`config.mk`:
```
export PLATFORM = ihp-sg13g2
export DESIGN_NAME = mem_stage_flat
export DESIGN_NICKNAME = d
export VERILOG_FILES = /design/src/rtl/mem_stage_if.sv /design/src/rtl/mem_stage.sv /design/src/flat_wrapper.sv
export SDC_FILE = /design/constraint.sdc
export NUM_CORES = 1
export LEC_CHECK = 0
export ABC_AREA = 1
export ABC_CLOCK_PERIOD_IN_PS = 2500
export BUFFER_PORTS_ARGS = -buffer_cell sg13g2_buf_2
export CELL_PAD_IN_SITES_DETAIL_PLACEMENT = 1
export CELL_PAD_IN_SITES_GLOBAL_PLACEMENT = 1
export CORE_ASPECT_RATIO = 0.9
export CORE_UTILIZATION = 44
export DETAILED_ROUTE_END_ITERATION = 10
export GPL_TIMING_DRIVEN = 1
export MAX_ROUTING_LAYER = Metal4
export PLACE_DENSITY_LB_ADDON = 0.05
export SLEW_MARGIN = 20
export SYNTH_ARGS = -nofsm -noshare
export SYNTH_HDL_FRONTEND = slang
export SYNTH_SLANG_ARGS = --single-unit
```
`constraint.sdc`:
```
create_clock -name clk -period 2.5 [get_ports clk]
set_input_delay 0.375 -clock clk [delete_from_list [all_inputs] [get_ports clk]]
set_output_delay 0.375 -clock clk [all_outputs]
set_load 0.005 [all_outputs]
```
`src/rtl/mem_stage_if.sv`:
```
// Data-memory bus between the MEM stage (master) and the data memory (slave).
// Request fields are registered by the master and held until ack.
// Slave completes a request by raising ack for one cycle; rdata is valid with ack on reads.
interface mem_stage_if;
    logic        req;
    logic        we;
    logic [31:0] addr;
    logic [31:0] wdata;
    logic [3:0]  be;
    logic        ack;
    logic [31:0] rdata;

    modport master (
        output req, we, addr, wdata, be,
        input  ack, rdata
    );

    modport slave (
        input  req, we, addr, wdata, be,
        output ack, rdata
    );
endinterface

```
`src/rtl/mem_stage.sv`:
```
// Purpose: MEM pipeline stage; loads/stores over a req/ack bus, branch redirect, MEM/WB register.
// Latency: non-memory op 1 cycle to wb_*; memory op req 1 cycle after accept, wb_* on edge after ack.
// Backpressure: mem_stall holds upstream while an access is pending; MEM_MISALIGN_TRAP_EN enables traps.
module mem_stage (
    input  logic        clk,
    input  logic        rst,
    input  logic        ex_valid,
    input  logic [31:0] ex_alu_result,
    input  logic [31:0] ex_store_data,
    input  logic [4:0]  ex_rd,
    input  logic        ex_reg_write,
    input  logic        ex_mem_read,
    input  logic        ex_mem_write,
    input  logic [2:0]  ex_funct3,
    input  logic        ex_branch,
    input  logic        ex_zero,
    input  logic [31:0] ex_branch_target,
    output logic        mem_stall,
    output logic        npc_control,
    output logic [31:0] branch_pc,
    mem_stage_if.master dmem,
    output logic        wb_valid,
    output logic [4:0]  wb_rd,
    output logic        wb_reg_write,
    output logic [31:0] wb_data,
    output logic        misalign_trap
);

    typedef enum logic {
        IDLE   = 1'b0,
        ACCESS = 1'b1
    } state_t;

    state_t state;
    state_t state_nxt;

    // funct3[1:0] encodes access size (00 byte, 01 half, else word); funct3[2] means unsigned
    logic [1:0]  size;
    logic        is_mem;
    logic        trap_take;
    logic        start_cond;
    logic [1:0]  lane;
    logic [3:0]  be_nxt;
    logic [31:0] wdata_nxt;

    // context of the access in flight, captured when the request is issued
    logic [4:0]  acc_rd;
    logic        acc_reg_write;
    logic        acc_load;
    logic [2:0]  acc_funct3;
    logic [1:0]  acc_lane;
    logic [31:0] acc_result;
    logic [31:0] rdata_shifted;
    logic [31:0] load_data;

    assign size   = ex_funct3[1:0];
    assign is_mem = ex_mem_read | ex_mem_write;

`ifdef MEM_MISALIGN_TRAP_EN
    logic misaligned;
    assign misaligned = ((size == 2'b01) & ex_alu_result[0]) |
                        (size[1] & (ex_alu_result[1:0] != 2'b00));
    assign trap_take  = ex_valid & is_mem & misaligned;
`else
    assign trap_take  = 1'b0;
`endif

    assign start_cond = ex_valid & is_mem & ~trap_take;

    // Lane offset and byte-lane encoding; offsets are forced to natural alignment
    always_comb begin
        lane      = 2'b00;
        be_nxt    = 4'b1111;
        wdata_nxt = ex_store_data;
        case (size)
            2'b00: begin
                lane      = ex_alu_result[1:0];
                be_nxt    = 4'b0001 << ex_alu_result[1:0];
                wdata_nxt = {4{ex_store_data[7:0]}};
            end
            2'b01: begin
                lane      = {ex_alu_result[1], 1'b0};
                be_nxt    = 4'b0011 << {ex_alu_result[1], 1'b0};
                wdata_nxt = {2{ex_store_data[15:0]}};
            end
            default: begin
                lane      = 2'b00;
                be_nxt    = 4'b1111;
                wdata_nxt = ex_store_data;
            end
        endcase
    end

    // FSM state register
    always_ff @(posedge clk) begin
        if (rst) state <= IDLE;
        else     state <= state_nxt;
    end

    // FSM next state: enter ACCESS on an accepted memory op, leave on ack
    always_comb begin
        state_nxt = state;
        case (state)
            IDLE:    if (start_cond) state_nxt = ACCESS;
            ACCESS:  if (dmem.ack)   state_nxt = IDLE;
            default: state_nxt = IDLE;
        endcase
    end

    // FSM output: stall while a memory op waits to issue or waits for ack
    always_comb begin
        mem_stall = 1'b0;
        if (!rst) begin
            case (state)
                IDLE:    mem_stall = start_cond;
                ACCESS:  mem_stall = ~dmem.ack;
                default: mem_stall = 1'b0;
            endcase
        end
    end

    // Request register: load on issue, hold through ACCESS, drop on ack
    always_ff @(posedge clk) begin
        if (rst) begin
            dmem.req   <= 1'b0;
            dmem.we    <= 1'b0;
            dmem.addr  <= 32'h0;
            dmem.wdata <= 32'h0;
            dmem.be    <= 4'h0;
        end else if (state == IDLE && start_cond) begin
            dmem.req   <= 1'b1;
            dmem.we    <= ex_mem_write;
            dmem.addr  <= {ex_alu_result[31:2], 2'b00};
            dmem.wdata <= wdata_nxt;
            dmem.be    <= be_nxt;
        end else if (state == ACCESS && dmem.ack) begin
            dmem.req   <= 1'b0;
            dmem.we    <= 1'b0;
        end
    end

    // Capture the in-flight access context so write-back does not depend on upstream holding
    always_ff @(posedge clk) begin
        if (rst) begin
            acc_rd        <= 5'd0;
            acc_reg_write <= 1'b0;
            acc_load      <= 1'b0;
            acc_funct3    <= 3'd0;
            acc_lane      <= 2'd0;
            acc_result    <= 32'h0;
        end else if (state == IDLE && start_cond) begin
            acc_rd        <= ex_rd;
            acc_reg_write <= ex_reg_write & ex_mem_read;
            acc_load      <= ex_mem_read;
            acc_funct3    <= ex_funct3;
            acc_lane      <= lane;
            acc_result    <= ex_alu_result;
        end
    end

    // Load extract: shift the addressed lane down, then sign/zero extend by funct3
    always_comb begin
        rdata_shifted = dmem.rdata >> {acc_lane, 3'b000};
        case (acc_funct3)
            3'b000:  load_data = {{24{rdata_shifted[7]}}, rdata_shifted[7:0]};
            3'b100:  load_data = {24'h0, rdata_shifted[7:0]};
            3'b001:  load_data = {{16{rdata_shifted[15]}}, rdata_shifted[15:0]};
            3'b101:  load_data = {16'h0, rdata_shifted[15:0]};
            default: load_data = rdata_shifted;
        endcase
    end

    // MEM/WB register: ALU ops and traps in IDLE, memory results on the ack edge, bubbles otherwise
    always_ff @(posedge clk) begin
        if (rst) begin
            wb_valid     <= 1'b0;
            wb_rd        <= 5'd0;
            wb_reg_write <= 1'b0;
            wb_data      <= 32'h0;
        end else if (state == ACCESS) begin
            if (dmem.ack) begin
                wb_valid     <= 1'b1;
                wb_rd        <= acc_rd;
                wb_reg_write <= acc_reg_write;
                wb_data      <= acc_load ? load_data : acc_result;
            end else begin
                wb_valid     <= 1'b0;
                wb_reg_write <= 1'b0;
            end
        end else if (ex_valid && !start_cond) begin
            wb_valid     <= 1'b1;
            wb_rd        <= ex_rd;
            wb_reg_write <= ex_reg_write & ~trap_take;
            wb_data      <= ex_alu_result;
        end else begin
            wb_valid     <= 1'b0;
            wb_reg_write <= 1'b0;
        end
    end

    // Branch redirect: one-cycle pulse, target held between redirects
    always_ff @(posedge clk) begin
        if (rst) begin
            npc_control <= 1'b0;
            branch_pc   <= 32'h0;
        end else begin
            npc_control <= (state == IDLE) & ex_valid & ex_branch & ex_zero;
            if (state == IDLE && ex_valid && ex_branch && ex_zero)
                branch_pc <= ex_branch_target;
        end
    end

`ifdef MEM_MISALIGN_TRAP_EN
    // Misaligned-access pulse, raised alongside the non-writing wb slot
    always_ff @(posedge clk) begin
        if (rst) misalign_trap <= 1'b0;
        else     misalign_trap <= (state == IDLE) & trap_take;
    end
`else
    assign misalign_trap = 1'b0;
`endif

endmodule

```
`src/flat_wrapper.sv`:
```
// flat-port wrapper written by rule: the top's interface ports become plain ports
module mem_stage_flat 
  (clk, rst, ex_valid, ex_alu_result, ex_store_data, ex_rd, ex_reg_write, ex_mem_read, ex_mem_write, ex_funct3, ex_branch, ex_zero, ex_branch_target, mem_stall, npc_control, branch_pc, wb_valid, wb_rd, wb_reg_write, wb_data, misalign_trap, dmem_req, dmem_we, dmem_addr, dmem_wdata, dmem_be, dmem_ack, dmem_rdata);
  mem_stage_if dmem_i ();
  input  logic clk;
  input  logic rst;
  input  logic ex_valid;
  input  logic [31:0] ex_alu_result;
  input  logic [31:0] ex_store_data;
  input  logic [4:0] ex_rd;
  input  logic ex_reg_write;
  input  logic ex_mem_read;
  input  logic ex_mem_write;
  input  logic [2:0] ex_funct3;
  input  logic ex_branch;
  input  logic ex_zero;
  input  logic [31:0] ex_branch_target;
  output logic mem_stall;
  output logic npc_control;
  output logic [31:0] branch_pc;
  output logic wb_valid;
  output logic [4:0] wb_rd;
  output logic wb_reg_write;
  output logic [31:0] wb_data;
  output logic misalign_trap;
  output wire logic [$bits(dmem_i.req)-1:0] dmem_req;
  output wire logic [$bits(dmem_i.we)-1:0] dmem_we;
  output wire logic [$bits(dmem_i.addr)-1:0] dmem_addr;
  output wire logic [$bits(dmem_i.wdata)-1:0] dmem_wdata;
  output wire logic [$bits(dmem_i.be)-1:0] dmem_be;
  input wire logic [$bits(dmem_i.ack)-1:0] dmem_ack;
  input wire logic [$bits(dmem_i.rdata)-1:0] dmem_rdata;
  assign dmem_req = dmem_i.req;
  assign dmem_we = dmem_i.we;
  assign dmem_addr = dmem_i.addr;
  assign dmem_wdata = dmem_i.wdata;
  assign dmem_be = dmem_i.be;
  assign dmem_i.ack = dmem_ack;
  assign dmem_i.rdata = dmem_rdata;
  mem_stage u_core (.clk(clk), .rst(rst), .ex_valid(ex_valid), .ex_alu_result(ex_alu_result), .ex_store_data(ex_store_data), .ex_rd(ex_rd), .ex_reg_write(ex_reg_write), .ex_mem_read(ex_mem_read), .ex_mem_write(ex_mem_write), .ex_funct3(ex_funct3), .ex_branch(ex_branch), .ex_zero(ex_zero), .ex_branch_target(ex_branch_target), .mem_stall(mem_stall), .npc_control(npc_control), .branch_pc(branch_pc), .dmem(dmem_i), .wb_valid(wb_valid), .wb_rd(wb_rd), .wb_reg_write(wb_reg_write), .wb_data(wb_data), .misalign_trap(misalign_trap));
endmodule
```
# Yosys cells after proc, flatten, opt, wreduce, memory -nomap -nowiden
# Cells that the tools add are included.
[totals]
reg_bits = 185
out_inout_bits = 144
wordCells = 71
[op_classes]
eq_ne = 5
n_shift = 3
muxes = 25
n_bitwise = 8
reduce_logical = 12
[op_table]
columns = ["operator", "n"]
rows = [
  ["$mux W32", 4],
  ["$pmux W32 S4", 1],
  ["$pmux W32 S2", 1],
  ["$shr A32 B5 Y32", 1],
  ["$mux W5", 3],
  ["$mux W1", 12],
  ["$pmux W4 S2", 1],
  ["$eq A3 B3 Y1 const B", 2],
  ["$logic_and A1 B1 Y1", 6],
  ["$and A1 B1 Y1", 5],
  ["$pmux W1 S2", 2],
  ["$pmux W2 S2", 1],
  ["$reduce_bool A2 Y1", 2],
  ["$shl A1 B2 Y4 const A", 1],
  ["$shl A2 B2 Y4 const A", 1],
  ["$eq A3 B1 Y1 const B", 1],
  ["$logic_not A3 Y1", 1],
  ["$eq A2 B1 Y1 const B", 1],
  ["$logic_not A2 Y1", 1],
  ["$ne A2 B2 Y1 const B", 1],
  ["$not A1 Y1", 2],
  ["$reduce_and A2 Y1", 1],
  ["$logic_not A1 Y1", 1],
  ["$or A1 B1 Y1", 1],
]

# Longest topological paths before layout
# Gate-level depths: netlist (run 1).
[depth]
word_depth = 6
mapped_depth = 10
mapped_depth_nobuf = 9

# Worst setup path before layout (run 1)
# OpenSTA, ideal clock, no wires.
[synth_timing]
kind = "input-to-output"
startpoint = "input port ex_valid"
endpoint = "output port mem_stall"
arrival_ps = 929
required_ps = 2125
path_slack_ps = 1196
cell_stages = 8
path_buffers = 4
path_cell_list = "nand2_2 inv_2 o21ai_1 buf_2 buf_8 buf_8 buf_4 a21oi_1"
[synth_via]
elab_chain_len = 3
[synth_rtl]
columns = ["element", "line_no", "rtl"]
rows = [
  ["from (decl)", "flat_wrapper.sv:7", "input logic ex_valid;"],
  ["$and A1 B1 Y1", "mem_stage.sv:68", "assign start_cond = ex_valid & is_mem & ~trap_take;"],
  ["$pmux W1 S2", "mem_stage.sv:114", "case (state)"],
  ["$mux W1", "mem_stage.sv:113", "if (!rst) begin"],
  ["to (decl)", "flat_wrapper.sv:18", "output logic mem_stall;"],
]
# No other way between the ends.

# Worst setup path after layout (run 1)
[layout_timing]
startpoint = "register u_core.state"
endpoint = "output port mem_stall"
[layout_via]
elab_chain_len = 3
[layout_rtl]
columns = ["element", "line_no", "rtl"]
rows = [
  ["from (decl)", "mem_stage.sv:34", "state_t state;"],
  ["from (signal assigned)", "mem_stage.sv:97", "else state <= state_nxt;"],
  ["$not A1 Y1", "mem_stage.sv:114", ""],
  ["$pmux W1 S2 *", "mem_stage.sv:114", ""],
  ["$mux W1 *", "mem_stage.sv:113", ""],
]
# Mark *: on every way between the ends. The rest lies on a longest branch, timed or not.

==> impl_summary.log, run 1 <==
[metrics] Req. time, crit path: 2.12 ns
[metrics] CTS tree: done
[metrics] transition time at the pin with the least slew margin: 0.475 ns
[metrics] Metal3 wire len: 19300 um
[metrics] number of synthesized register bits: 155
[metrics] status: finished with violations
[metrics] Setup Fix Bufs, Post-CTS: 0
[metrics] Metal2 Wirelength: 22600 um
[metrics] number of cells produced by synthesis: 1014
[metrics] worst path arrival time: 1.45 ns
[metrics] average cell area after synthesis: 15.2 sq um
[metrics] leak pwr: 0.843 uW
[metrics] Port Buffer Count: 285
[metrics] I/O Pins: 289
[metrics] maximum vdd drop: 6.73 mV
[metrics] cell chosen for the clock root: buf_8
[metrics] site row count: 46
[metrics] RSZ-0062 raised after global routing: false
[metrics] startpoint kind of the worst setup timing path: flip-flop
[metrics] layout overhead on the synthesized area: 30.3%
[metrics] count of different cell masters after synthesis: 30
[metrics] most frequent cell after synthesis: a21oi_1
[metrics] Worst Setup SP: u_core.state$_SDFF_PP0_
[metrics] DR pass1 iterations: 5
[metrics] crit-path max cell delay: 0.28 ns
[metrics] weighted congestion reported at the end of routability-driven placement: 0.723
[metrics] startpoint of the most critical register-to-register path: u_core.state$_SDFF_PP0_
[metrics] HPWL after DPL: 35000 um
[metrics] remaining global-route overflow: 0
[metrics] post-synthesis sequential area ratio: 49.4%
[metrics] highest routed metal layer: Metal4
[metrics] Vert. Die Dim: 212 um
[metrics] Detailed Route WL: 42500 um
[metrics] worst hold start: ex_store_data[12]
[metrics] pre-CTS setup slack: 0.637 ns
[metrics] cells on worst reg2reg path: 10
[metrics] hold violation count in the final report: 0
[metrics] area of the core region: 34100 sq um
[metrics] number of nets still failing antenna checks after routing: 0
[metrics] Synth Warn #: 1
[metrics] overall die width: 232 um
[metrics] commonest register cell after synthesis: dfrbpq_1
[metrics] Longest Clk Path Bufs: 3
[metrics] Inserted Clock Buffers: 49
[metrics] skew final: 0.00880 ns
[metrics] total clock sinks: 155
[metrics] kind of end point of the critical path: output port
[metrics] cell area after synthesis: 15400 sq um
[metrics] violations in the final reports: fanout limit
[metrics] clock slew seen by the registers of the worst setup and hold paths: 0.03 ns
[metrics] initial antenna violation count: 0
[metrics] via count: 8139
[metrics] Min-Delay Path Depth: 3
[metrics] critical path cell sequence: inv_4, nand2_2, inv_2, o21ai_1, buf_2, a21oi_1, buf_2
[metrics] RR Endpoint: u_core.acc_result[23]$_SDFFE_PP0P_
[metrics] final clock period utilization by the worst path: 72.8%
[metrics] Wirelength per Cell: 28.3 um
[metrics] PwrDens: 357 nW/um^2
[metrics] amount of wire on Metal4 after detailed routing: 669 um
[metrics] DR DRC count: 0
[metrics] Clock Latency Late Sink: 0.37 ns
[metrics] cell types occupying the most area after synthesis: dfrbpq_1, a21oi_1, o21ai_1
[metrics] Gates resized, CTS repair: 0
[metrics] global-route usage over all layers: 15.6%
[metrics] Crit Path Class: flip-flop to output port
[metrics] largest fanout on the critical path: 8
[metrics] most frequent cell on the critical path: buf_2
[metrics] layout net count: 1645
[metrics] via density per instance: 5.42
[metrics] drt first-iter violations: 411
[metrics] die outline area: 49300 sq um
[metrics] cell with the largest stage delay on the worst path: dfrbpq_1
[metrics] maximum number of pins on one net before global-route repair: 17
[metrics] total setup violations reported at the end of the flow: 0
[metrics] highest achievable clock rate: 549 MHz
[metrics] share of layout cells above drive strength 1: 25.9%
[metrics] # Max-Cap Violations: 0
[metrics] final period demand of the worst path: 1.82 ns
[metrics] n_taps: 0
[metrics] post-synth top area cell: dfrbpq_1
[metrics] post-cts hold buffer count: 0
[metrics] vias in the first global route: 8748
[metrics] Starting Density: 45.0%
[metrics] Tightest Hold Check Type: primary input to flip-flop
[metrics] pins over their fanout limit: 1
[metrics] top cells by count, synth: a21oi_1, o21ai_1, dfrbpq_1, nand2_1, inv_1
[metrics] minimum setup slack in the final design: 0.680 ns
[metrics] relative max-transition margin: 81.0%
[metrics] area fraction of the dominant cell type after synthesis: 49.4%
[metrics] number of diodes added for antenna fixing: 0
[metrics] wire length of the first global-routing pass: 63200 um
[metrics] htree depth: 5
[metrics] register-to-register path setup slack: 0.80 ns
[metrics] final total negative setup slack: 0 ns
[metrics] terminating pin of the worst hold path: u_core.dmem.wdata[12]$_SDFFE_PP0P_
[metrics] max-slew violation total from the final report: 0
[metrics] fill count: 2424
[layout make-up]
class	instances	area, sq um	share of cell area [%]
Clock buffer	49	1500	7.51
Clock inverter	5	27.2	0.136
Inverter	111	646	3.22
Multi-Input combinational cell	631	5720	28.6
Sequential cell	155	7590	37.9
Tie cell	158	1150	5.73
Timing Repair Buffer	394	3390	16.9
[report_power, final]
| part | switching [uW] | internal, uW | total (uW) |
|---|---|---|---|
| clock | 864 | 1900 | 2770 |
| combinational | 449 | 286 | 735 |
| sequential | 67.3 | 3580 | 3650 |
| total | 1380 | 5770 | 7150 |
[placed cells by master (no fill, tap or decap), types with 8 or more instances in the layout]
cell / n
nand2_1: 106
inv_1: 107
o21ai_1: 161
buf_8: 33
buf_1: 105
tiehi: 155
nand2_2: 16
nand2b_1: 21
nor2_1: 16
buf_16: 16
a22oi_1: 8
nand3_1: 26
nand4_1: 16
buf_2: 288
a21oi_1: 226
dfrbpq_1: 155
a21oi_2: 21
[per-stage QoR]
step | hold WS, ns | instance area, sq um | total power [uW] | instances | util (%)
after floorplan | 0.266 | 16500 | 4100 | 1170 | -
after global placement | 0.275 | 18500 | 4380 | 1449 | 54.2
after detailed placement | 0.277 | 18500 | 4400 | 1449 | 54.2
after CTS | 0.173 | 20000 | 7180 | 1503 | 58.7
after global routing | 0.172 | 20000 | 7380 | 1503 | 58.7
final | 0.197 | 20000 | 7150 | 1503 | 58.7
[how the worst max path moves through the flow]
stage	slack (ns)	end	cells past startpoint
2_1_floorplan	1.20	mem_stall	8
3_3_place_gp	0.68	u_core.acc_result[16]$_SDFFE_PP0P_	8
3_5_place_dp	0.64	u_core.acc_result[18]$_SDFFE_PP0P_	8
4_1_cts	0.64	mem_stall	7
5_1_grt	0.55	mem_stall	7
6_report	0.68	mem_stall	7
[critical path: cells and delay by family, from the launching register on]
kind,cells,cell delay [ns]
buffers and inverters,4,0.48
DFF,1,0.28
AOI/OAI and AO/OA,2,0.27
and+or+nand+nor,1,0.05
[registers in the layout, indices dropped and copies added (netlist names)]
signal,flops
u_core.dmem.we,1
u_core.dmem.wdata,32
u_core.npc_control,1
u_core.dmem.req,1
u_core.dmem.be,4
u_core.acc_load,1
u_core.wb_rd,5
u_core.dmem.addr,1
u_core.acc_reg_write,1
u_core.acc_lane,2
u_core.state,1
u_core.branch_pc,32
u_core.wb_valid,1
u_core.acc_funct3,3
u_core.acc_result,31
u_core.acc_rd,5
u_core.wb_reg_write,1
u_core.wb_data,32
[kinds of logic (layout without fill, tap and decap cells)]
logic type             count (synthesis)  count (layout)  share of synthesized area [%]
AOI/OAI and AO/OA                    420             420                           25.7
buffers and inverters                226             559                           13.3
and+or+nand+nor                      211             211                           11.5
DFF                                  155             155                           49.4
other                                  2             158                         0.0944
[layer usage]
metal	GRT usage, %	up-vias
Metal5	-	-
Metal2	27.5	3695
Metal4	0.0985	0
Metal1	-	4317
Metal3	18.3	127
(Power assumes the default switching activity.)
==> run 2: changes to the inputs <==
ABC_AREA = 0   (was 1)
ABC_CLOCK_PERIOD_IN_PS = 1580   (was 2500)
CORE_UTILIZATION = 37   (was 44)
clock period = 1.58 ns   (was 2.5 ns; I/O delays follow)
==> run 2 against run 1 <==
  * The flow still finishes with violations (fanout limit)
  * Clock skew shrank 0.0032 ns
  * Worst hold slack lost 0.16 ns
  * Sequential cell count is the same
  * Total power grew 57%
  * Critical path depth grew 1
  * Synthesized area grew 2.1%
==> impl_summary.log, run 2 <==
[metrics] cell area after synthesis: 15700 sq um (+2.1%)
[metrics] via density per instance: 5.42 (+0.18%)
[metrics] area fraction of the dominant cell type after synthesis: 48.4% (-0.99 points)
[metrics] startpoint of the most critical register-to-register path: u_core.state$_SDFF_PP0_
[metrics] post-synth top area cell: dfrbpq_1
[metrics] global-route usage over all layers: 14.1% (-1.5 points)
[metrics] number of nets still failing antenna checks after routing: 0 (unchanged)
[metrics] final total negative setup slack: 0 ns (unchanged)
[metrics] critical path cell sequence: nor2b_2, buf_1, a21oi_2, buf_8, buf_8, buf_2, nand2_1, a221oi_1
[metrics] Synth Warn #: 1 (unchanged)
[metrics] RSZ-0062 raised after global routing: false
[metrics] crit path buf inv count: 4 (unchanged)
[metrics] Longest Clk Path Bufs: 3 (unchanged)
[metrics] highest routed metal layer: Metal4
[metrics] Port Buffer Count: 285 (unchanged)
[metrics] Metal2 Wirelength: 24500 um (+8.6%)
[metrics] final clock period utilization by the worst path: 89.7%
[metrics] weighted congestion reported at the end of routability-driven placement: 0.689 (-4.7%)
[metrics] count of different cell masters after synthesis: 36 (+20%)
[metrics] terminating pin of the worst hold path: u_core.branch_pc[18]$_SDFFE_PP0P_
[metrics] register-to-register path setup slack: 0.16 ns (-0.64 ns)
[metrics] number of diodes added for antenna fixing: 0 (unchanged)
[metrics] Wirelength per Cell: 30.2 um (+6.9%)
[metrics] most frequent cell on the critical path: buf_8
[metrics] startpoint kind of the worst setup timing path: flip-flop
[metrics] via count: 8045 (-1.2%)
[metrics] clock slew seen by the registers of the worst setup and hold paths: 0.03 ns (about the same)
[metrics] drt first-iter violations: 422 (+2.7%)
[metrics] Int Pwr: 9090 uW (+58%)
[metrics] relative max-transition margin: 87.1% (+6.0 points)
[metrics] RR Endpoint: u_core.wb_data[3]$_SDFFE_PP0P_
[metrics] post-route non-filler standard cell count: 1483 (-1.3%)
[metrics] Tightest Hold Check Type: primary input to flip-flop
[metrics] overall die width: 252 um (+8.6%)
[metrics] commonest register cell after synthesis: dfrbpq_1
[metrics] highest achievable clock rate: 706 MHz
[metrics] initial antenna violation count: 0 (unchanged)
[metrics] maximum vdd drop: 10.2 mV (+52%)
[metrics] leak pwr: 1.29 uW (+53%)
[metrics] remaining global-route overflow: 0 (unchanged)
[metrics] number of synthesized register bits: 155 (unchanged)
[metrics] I/O Pins: 289 (unchanged)
[metrics] Inserted Clock Buffers: 49 (unchanged)
[metrics] status: finished with violations
[metrics] share of layout cells above drive strength 1: 25.3% (-0.66 points)
[metrics] Gate power share: 10.0% (-0.3 points)
[metrics] cell with the largest stage delay on the worst path: dfrbpq_1
[metrics] Starting Density: 37.6% (-7.4 points)
[metrics] post-synthesis sequential area ratio: 48.4% (-0.99 points)
[metrics] net switching power of the design: 2090 uW (+52%)
[metrics] sequential share of power: 50.8% (-0.2 points)
[metrics] final period demand of the worst path: 1.42 ns
[metrics] transition time at the pin with the least slew margin: 0.324 ns (-0.151 ns)
[metrics] Clock Latency Late Sink: 0.37 ns (about the same)
[metrics] Vert. Die Dim: 230 um (+8.5%)
[metrics] crit-path max cell delay: 0.29 ns (about the same)
[metrics] DR pass1 iterations: 4 (-1)
[metrics] Req. time, crit path: 1.80 ns (-0.32 ns)
[metrics] n_taps: 0 (unchanged)
[metrics] pins over their fanout limit: 1 (unchanged)
[metrics] Register Area: 7590 sq um (unchanged)
[metrics] hold violation count in the final report: 0 (unchanged)
[metrics] category of cells accounting for the largest share of critical-path delay: buffers and inverters
[metrics] DR DRC count: 0 (unchanged)
[metrics] kind of end point of the critical path: flip-flop
[metrics] area of the core region: 41700 sq um (+22%)
[metrics] amount of wire on Metal4 after detailed routing: 622 um (-7.0%)
[metrics] PwrDens: 539 nW/um^2 (+51%)
[metrics] layout overhead on the synthesized area: 32.3%
[metrics] # Max-Cap Violations: 0 (unchanged)
[metrics] max-slew violation total from the final report: 0 (unchanged)
[metrics] Detailed Route WL: 44800 um (+5.5%)
[metrics] maximum number of pins on one net before global-route repair: 17 (unchanged)
[metrics] total clock sinks: 155 (unchanged)
[metrics] cell chosen for the clock root: buf_8
[metrics] cells on worst reg2reg path: 8 (-2)
[metrics] CTS tree: done
[metrics] wire length of the first global-routing pass: 66700 um (+5.5%)
[metrics] overall power after layout: 11200 uW (+57%)
[metrics] total setup violations reported at the end of the flow: 0 (unchanged)
[metrics] Min-Delay Path Depth: 3 (unchanged)
[metrics] most frequent cell after synthesis: nand2_1
[metrics] number of cells produced by synthesis: 977 (-3.6%)
[metrics] fill count: 2942 (+21%)
[metrics] average cell area after synthesis: 16.1 sq um (+5.9%)
[metrics] site row count: 51 (+11%)
[metrics] htree depth: 5 (unchanged)
[metrics] largest fanout on the critical path: 8 (unchanged)
[metrics] largest registers: u_core.branch_pc x32, u_core.dmem.wdata x32, u_core.wb_data x32
[metrics] top cells by count, synth: nand2_1, dfrbpq_1, a21oi_1, buf_1, nor2_1
[metrics] area of the multi-input gates: 6710 sq um (+17%)
[metrics] final-layout worst hold slack: 0.0382 ns (-0.159 ns)
[metrics] layout net count: 1625 (-1.2%)
[metrics] worst path arrival time: 1.63 ns (+0.18 ns)
[metrics] skew final: 0.00557 ns (-0.00323 ns)
[metrics] cell count after placement: 1427 (-1.5%)
[metrics] violations in the final reports: fanout limit
[metrics] cell types occupying the most area after synthesis: dfrbpq_1, nand2_1, a21oi_1
[metrics] vias in the first global route: 8950 (+2.3%)
[metrics] worst hold start: ex_branch_target[18]
[metrics] commonest cells after routing, fill and taps aside: buf_2, nand2_1, dfrbpq_1, tiehi, a21oi_1
[metrics] Crit Path Class: flip-flop to flip-flop
[metrics] commonest non-fill, non-tap cell in the layout: buf_2
[metrics] Metal3 wire len: 19700 um (+2.2%)
[metrics] relative contribution of the clock network to total power: 39.3% (+0.6 points)
[metrics] Switching Fraction: 18.7% (-0.61 points)
[metrics] HPWL after DPL: 36800 um (+4.9%)
[metrics] die outline area: 58100 sq um (+18%)
## run 2: per-layer routing
metal   vias to the layer above  track usage [%]
Metal2                     3647             25.7
Metal5                        -                -
Metal1                     4317                -
Metal3                       81             16.0
Metal4                        0           0.0539
## run 2: timing repair
action                     4_1_cts  5_1_grt
resized for setup                0        2
hold endpoints to repair         0        1
setup endpoints to repair        1        2
setup buffers                    1        0
hold buffers                     0        1
## run 2: power by group through the flow
| stage | logic [uW] | clock network, uW | registers [uW] |
|---|---|---|---|
| 2_1_floorplan | 643 | 0 | 5690 |
| 3_3_place_gp | 1100 | 0 | 5720 |
| 3_5_place_dp | 1120 | 0 | 5730 |
| 4_1_cts | 1120 | 4460 | 5680 |
| 5_1_grt | 1250 | 4650 | 5700 |
| 6_report | 1120 | 4390 | 5680 |
## run 2: cell type report
class	instances	share of cell area (%)
tie	158	5.52
multi-input combinational	694	32.3
timing repair buffer	416	18.0
inverter	6	0.166
clock buffer	49	7.25
sequential	155	36.6
clock inverter	5	0.131
## run 2: cell families (layout without fill, tap and decap cells)
| group | after synthesis | count (layout) | synth area share, % |
|---|---|---|---|
| multiplexers | 50 | 50 | 5.92 |
| buffers and inverters | 126 | 476 | 8.80 |
| other | 2 | 158 | 0.0925 |
| AO/OA/AOI/OAI | 183 | 183 | 12.3 |
| flip-flops | 155 | 155 | 48.4 |
| AND/OR/NAND/NOR | 461 | 461 | 24.5 |
## run 2: tightest hold or removal path, cell delays in order
cell,delay [ns]
buf_2,0.06
nand2_1,0.03
a21oi_1,0.04
## run 2: worst max path at each step
stage	from	end	slack (ns)	cells after the start
2_1_floorplan	u_core.acc_lane[1]$_SDFFE_PP0P_	u_core.wb_data[27]$_SDFFE_PP0P_	0.53	7
3_3_place_gp	ex_valid	u_core.dmem.wdata[20]$_SDFFE_PP0P_	0.14	8
3_5_place_dp	ex_valid	u_core.dmem.wdata[20]$_SDFFE_PP0P_	0.14	8
4_1_cts	u_core.state$_SDFF_PP0_	mem_stall	0.11	5
5_1_grt	u_core.state$_SDFF_PP0_	u_core.wb_data[2]$_SDFFE_PP0P_	0.005	8
6_report	u_core.state$_SDFF_PP0_	u_core.wb_data[3]$_SDFFE_PP0P_	0.16	8
## run 2: metrics by stage
step | utilization [%] | setup WS (ns) | area (sq um)
detailed placement | 46.0 | 0.139 | 19200
floorplan | - | 0.533 | 16800
global placement | 46.0 | 0.137 | 19200
global route | 49.7 | 0.00477 | 20800
CTS | 49.7 | 0.111 | 20700
finish | 49.7 | 0.163 | 20800
==> run 3: changes to the inputs <==
ABC_CLOCK_PERIOD_IN_PS = 1180   (was 1580)
clock period = 1.18 ns   (was 1.58 ns; I/O delays follow)
==> run 3 against run 2 <==
  * The flow still finishes with violations (fanout limit)
  * Combinational power increased by 68%
  * Sequential power up 34%
  * Critical path depth rose by 1
  * Sequential share of layout area shrank 3.5 points
  * Non-clock buffer count grew 108
  * Register-to-register slack got worse by 0.15 ns
  * Critical path type unchanged
  * Critical endpoint is now u_core.wb_data[27]$_SDFFE_PP0P_
  * Largest cell class unchanged
==> impl_summary.log, run 3 (synthesis gave the netlist of run 2 again) <==
[metrics] n_taps: 0 (unchanged)
[metrics] DR DRC count: 0 (unchanged)
[metrics] Port Buffer Count: 285 (unchanged)
[metrics] total setup violations reported at the end of the flow: 0 (unchanged)
[metrics] RSZ-0062 raised after global routing: true
[metrics] final clock period utilization by the worst path: 98.9% (+9.2 points)
[metrics] utilization after layout: 55.1% (+5.3 points)
[metrics] DP Area: 19900 sq um (+3.5%)
[metrics] Detailed Route WL: 47700 um (+6.4%)
[metrics] transition time at the pin with the least slew margin: 0.208 ns (-0.116 ns)
[metrics] max-slew violation total from the final report: 0 (unchanged)
[metrics] initial antenna violation count: 0 (unchanged)
[metrics] I/O Pins: 289 (unchanged)
[metrics] overall die width: 252 um (unchanged)
[metrics] worst path arrival time: 1.39 ns (-0.24 ns)
[metrics] commonest cells after routing, fill and taps aside: buf_2, nand2_1, tiehi
[metrics] Wirelength per Cell: 30.0 um (-0.85%)
[metrics] via count: 8616 (+7.1%)
[metrics] highest achievable clock rate: 857 MHz (+21%)
[metrics] Clock Latency Late Sink: 0.37 ns (about the same)
[metrics] area of the multi-input gates: 6810 sq um (+1.6%)
[metrics] CTS tree: done
[metrics] layout overhead on the synthesized area: 46.5%
[metrics] status: finished with violations
[metrics] most frequent cell on the critical path: buf_2
[metrics] maximum vdd drop: 12.2 mV (+19%)
[metrics] skew final: 0.00597 ns (+0.000395 ns)
[metrics] Starting Density: 37.6% (unchanged)
[metrics] share of layout cells above drive strength 1: 30.1% (+4.8 points)
[metrics] crit-path max cell delay: 0.19 ns (-0.10 ns)
[metrics] kind of end point of the critical path: flip-flop
[metrics] remaining global-route overflow: 0 (unchanged)
[metrics] wire length of the first global-routing pass: 71600 um (+7.4%)
[metrics] DR pass1 iterations: 4 (unchanged)
[metrics] htree depth: 5 (unchanged)
[metrics] startpoint kind of the worst setup timing path: flip-flop
[metrics] maximum number of pins on one net before global-route repair: 17 (unchanged)
[metrics] Longest Clk Path Bufs: 3 (unchanged)
[metrics] final-layout worst hold slack: 0.0190 ns (-0.0192 ns)
[metrics] HPWL after DPL: 37700 um (+2.6%)
[metrics] Min-Delay Path Depth: 3 (unchanged)
[metrics] Tightest Hold Check Type: primary input to flip-flop
[metrics] die outline area: 58100 sq um (unchanged)
[metrics] critical path cell sequence: buf_2, and2_2, a21oi_2, buf_2, buf_8, buf_8, buf_2, nand2_1, a221oi_1
[metrics] hold violation count in the final report: 0 (unchanged)
[metrics] PwrDens: 670 nW/um^2 (+24%)
[metrics] commonest non-fill, non-tap cell in the layout: buf_2
[metrics] site row count: 51 (unchanged)
[metrics] cell count after placement: 1454 (+1.9%)
[metrics] cell with the largest stage delay on the worst path: dfrbpq_2
[metrics] clock slew seen by the registers of the worst setup and hold paths: 0.03 ns (about the same)
[metrics] fill count: 2827 (-3.9%)
[metrics] cell chosen for the clock root: buf_8
[metrics] layout net count: 1733 (+6.6%)
[metrics] post-route non-filler standard cell count: 1591 (+7.3%)
[metrics] largest registers: u_core.branch_pc x32, u_core.dmem.wdata x32, u_core.wb_data x32
[metrics] drt first-iter violations: 456 (+8.1%)
[metrics] number of nets still failing antenna checks after routing: 0 (unchanged)
[metrics] Inserted Clock Buffers: 49 (unchanged)
[metrics] relative max-transition margin: 91.7% (+4.6 points)
[metrics] weighted congestion reported at the end of routability-driven placement: 0.691 (+0.36%)
[metrics] final period demand of the worst path: 1.17 ns (-0.250 ns)
[metrics] Register Area: 7600 sq um (about the same)
[metrics] Vert. Die Dim: 230 um (unchanged)
[metrics] leak pwr: 1.20 uW (-7.5%)
[metrics] via density per instance: 5.42 (-0.17%)
[metrics] largest fanout on the critical path: 8 (unchanged)
[metrics] total clock sinks: 155 (unchanged)
[metrics] Req. time, crit path: 1.40 ns (-0.40 ns)
[metrics] Crit Path Class: flip-flop to flip-flop
[metrics] cells on worst reg2reg path: 9 (+1)
[metrics] fin area: 23000 sq um (+11%)
[metrics] violations in the final reports: fanout limit
[metrics] # Max-Cap Violations: 0 (unchanged)
[metrics] final total negative setup slack: 0 ns (unchanged)
[metrics] vias in the first global route: 9687 (+8.2%)
[metrics] number of diodes added for antenna fixing: 0 (unchanged)
[metrics] pins over their fanout limit: 1 (unchanged)
[metrics] area of the core region: 41700 sq um (unchanged)
[metrics] global-route usage over all layers: 15.0% (+0.82 points)
[run 3: cell types whose count changed in the layout (fill, tap and decap cells not counted), sizes merged]
cell | before | now
buf | 464 | 504
dlygate4sd3 | 1 | 69
[run 3: what timing repair did]
action | in CTS | in global routing
gates cloned | 0 | 0
gates resized for setup | 21 | 50
hold endpoints to repair | 69 | 0
pin swaps | 1 | 11
endpoints found under the setup margin | 17 | 125
hold buffers | 69 | 0
setup buffers | 9 | 7
[run 3: final cells by class]
type	count	share of cell area (%)
flip-flops and latches	155	33.1
clock buffers	49	6.55
clock inverters	5	0.118
inverters	6	0.158
tie cells	158	4.99
multi-input cells	694	29.7
repair buffers	524	25.5
[run 3: where the power goes]
group | total [uW] | switching (uW) | internal, uW
Combinational | 1880 | 917 | 962
Sequential | 7610 | 121 | 7480
Clock | 5920 | 1890 | 4030
Total | 15400 | 2930 | 12500
[run 3: stage by stage]
stage,power (uW),worst slack (ns)
5_1_grt,15900,-0.0588
3_5_place_dp,9300,-0.0991
6_report,15400,0.0127
3_3_place_gp,9270,-0.0352
2_1_floorplan,8480,0.133
4_1_cts,15400,-0.0978
[run 3: final timing paths]
check / startpoint / end / slack, ns
setup / recovery: u_core.state$_SDFF_PP0_ / u_core.wb_data[27]$_SDFFE_PP0P_ / 0.01
hold / removal: ex_store_data[5] / u_core.dmem.wdata[5]$_SDFFE_PP0P_ / 0.02
setup reg to reg: u_core.state$_SDFF_PP0_ / u_core.wb_data[27]$_SDFFE_PP0P_ / 0.01
hold reg to reg: u_core.branch_pc[21]$_SDFFE_PP0P_ / u_core.branch_pc[21]$_SDFFE_PP0P_ / 0.30
[run 3: routing by layer]
metal | routed length [um] | global-route usage [%] | up-vias
Metal1 | - | - | 4524
Metal2 | 26600 | 27.7 | 4001
Metal3 | 20400 | 16.6 | 91
Metal4 | 612 | 0 | 0
Metal5 | 0 | - | -
[run 3: worst max-delay path, delay by kind of cell, from the launching register on]
| family | cells | cell delay [ns] |
|---|---|---|
| buffers and inverters | 5 | 0.44 |
| DFF | 1 | 0.19 |
| AOI/OAI and AO/OA | 2 | 0.24 |
| and+or+nand+nor | 2 | 0.15 |
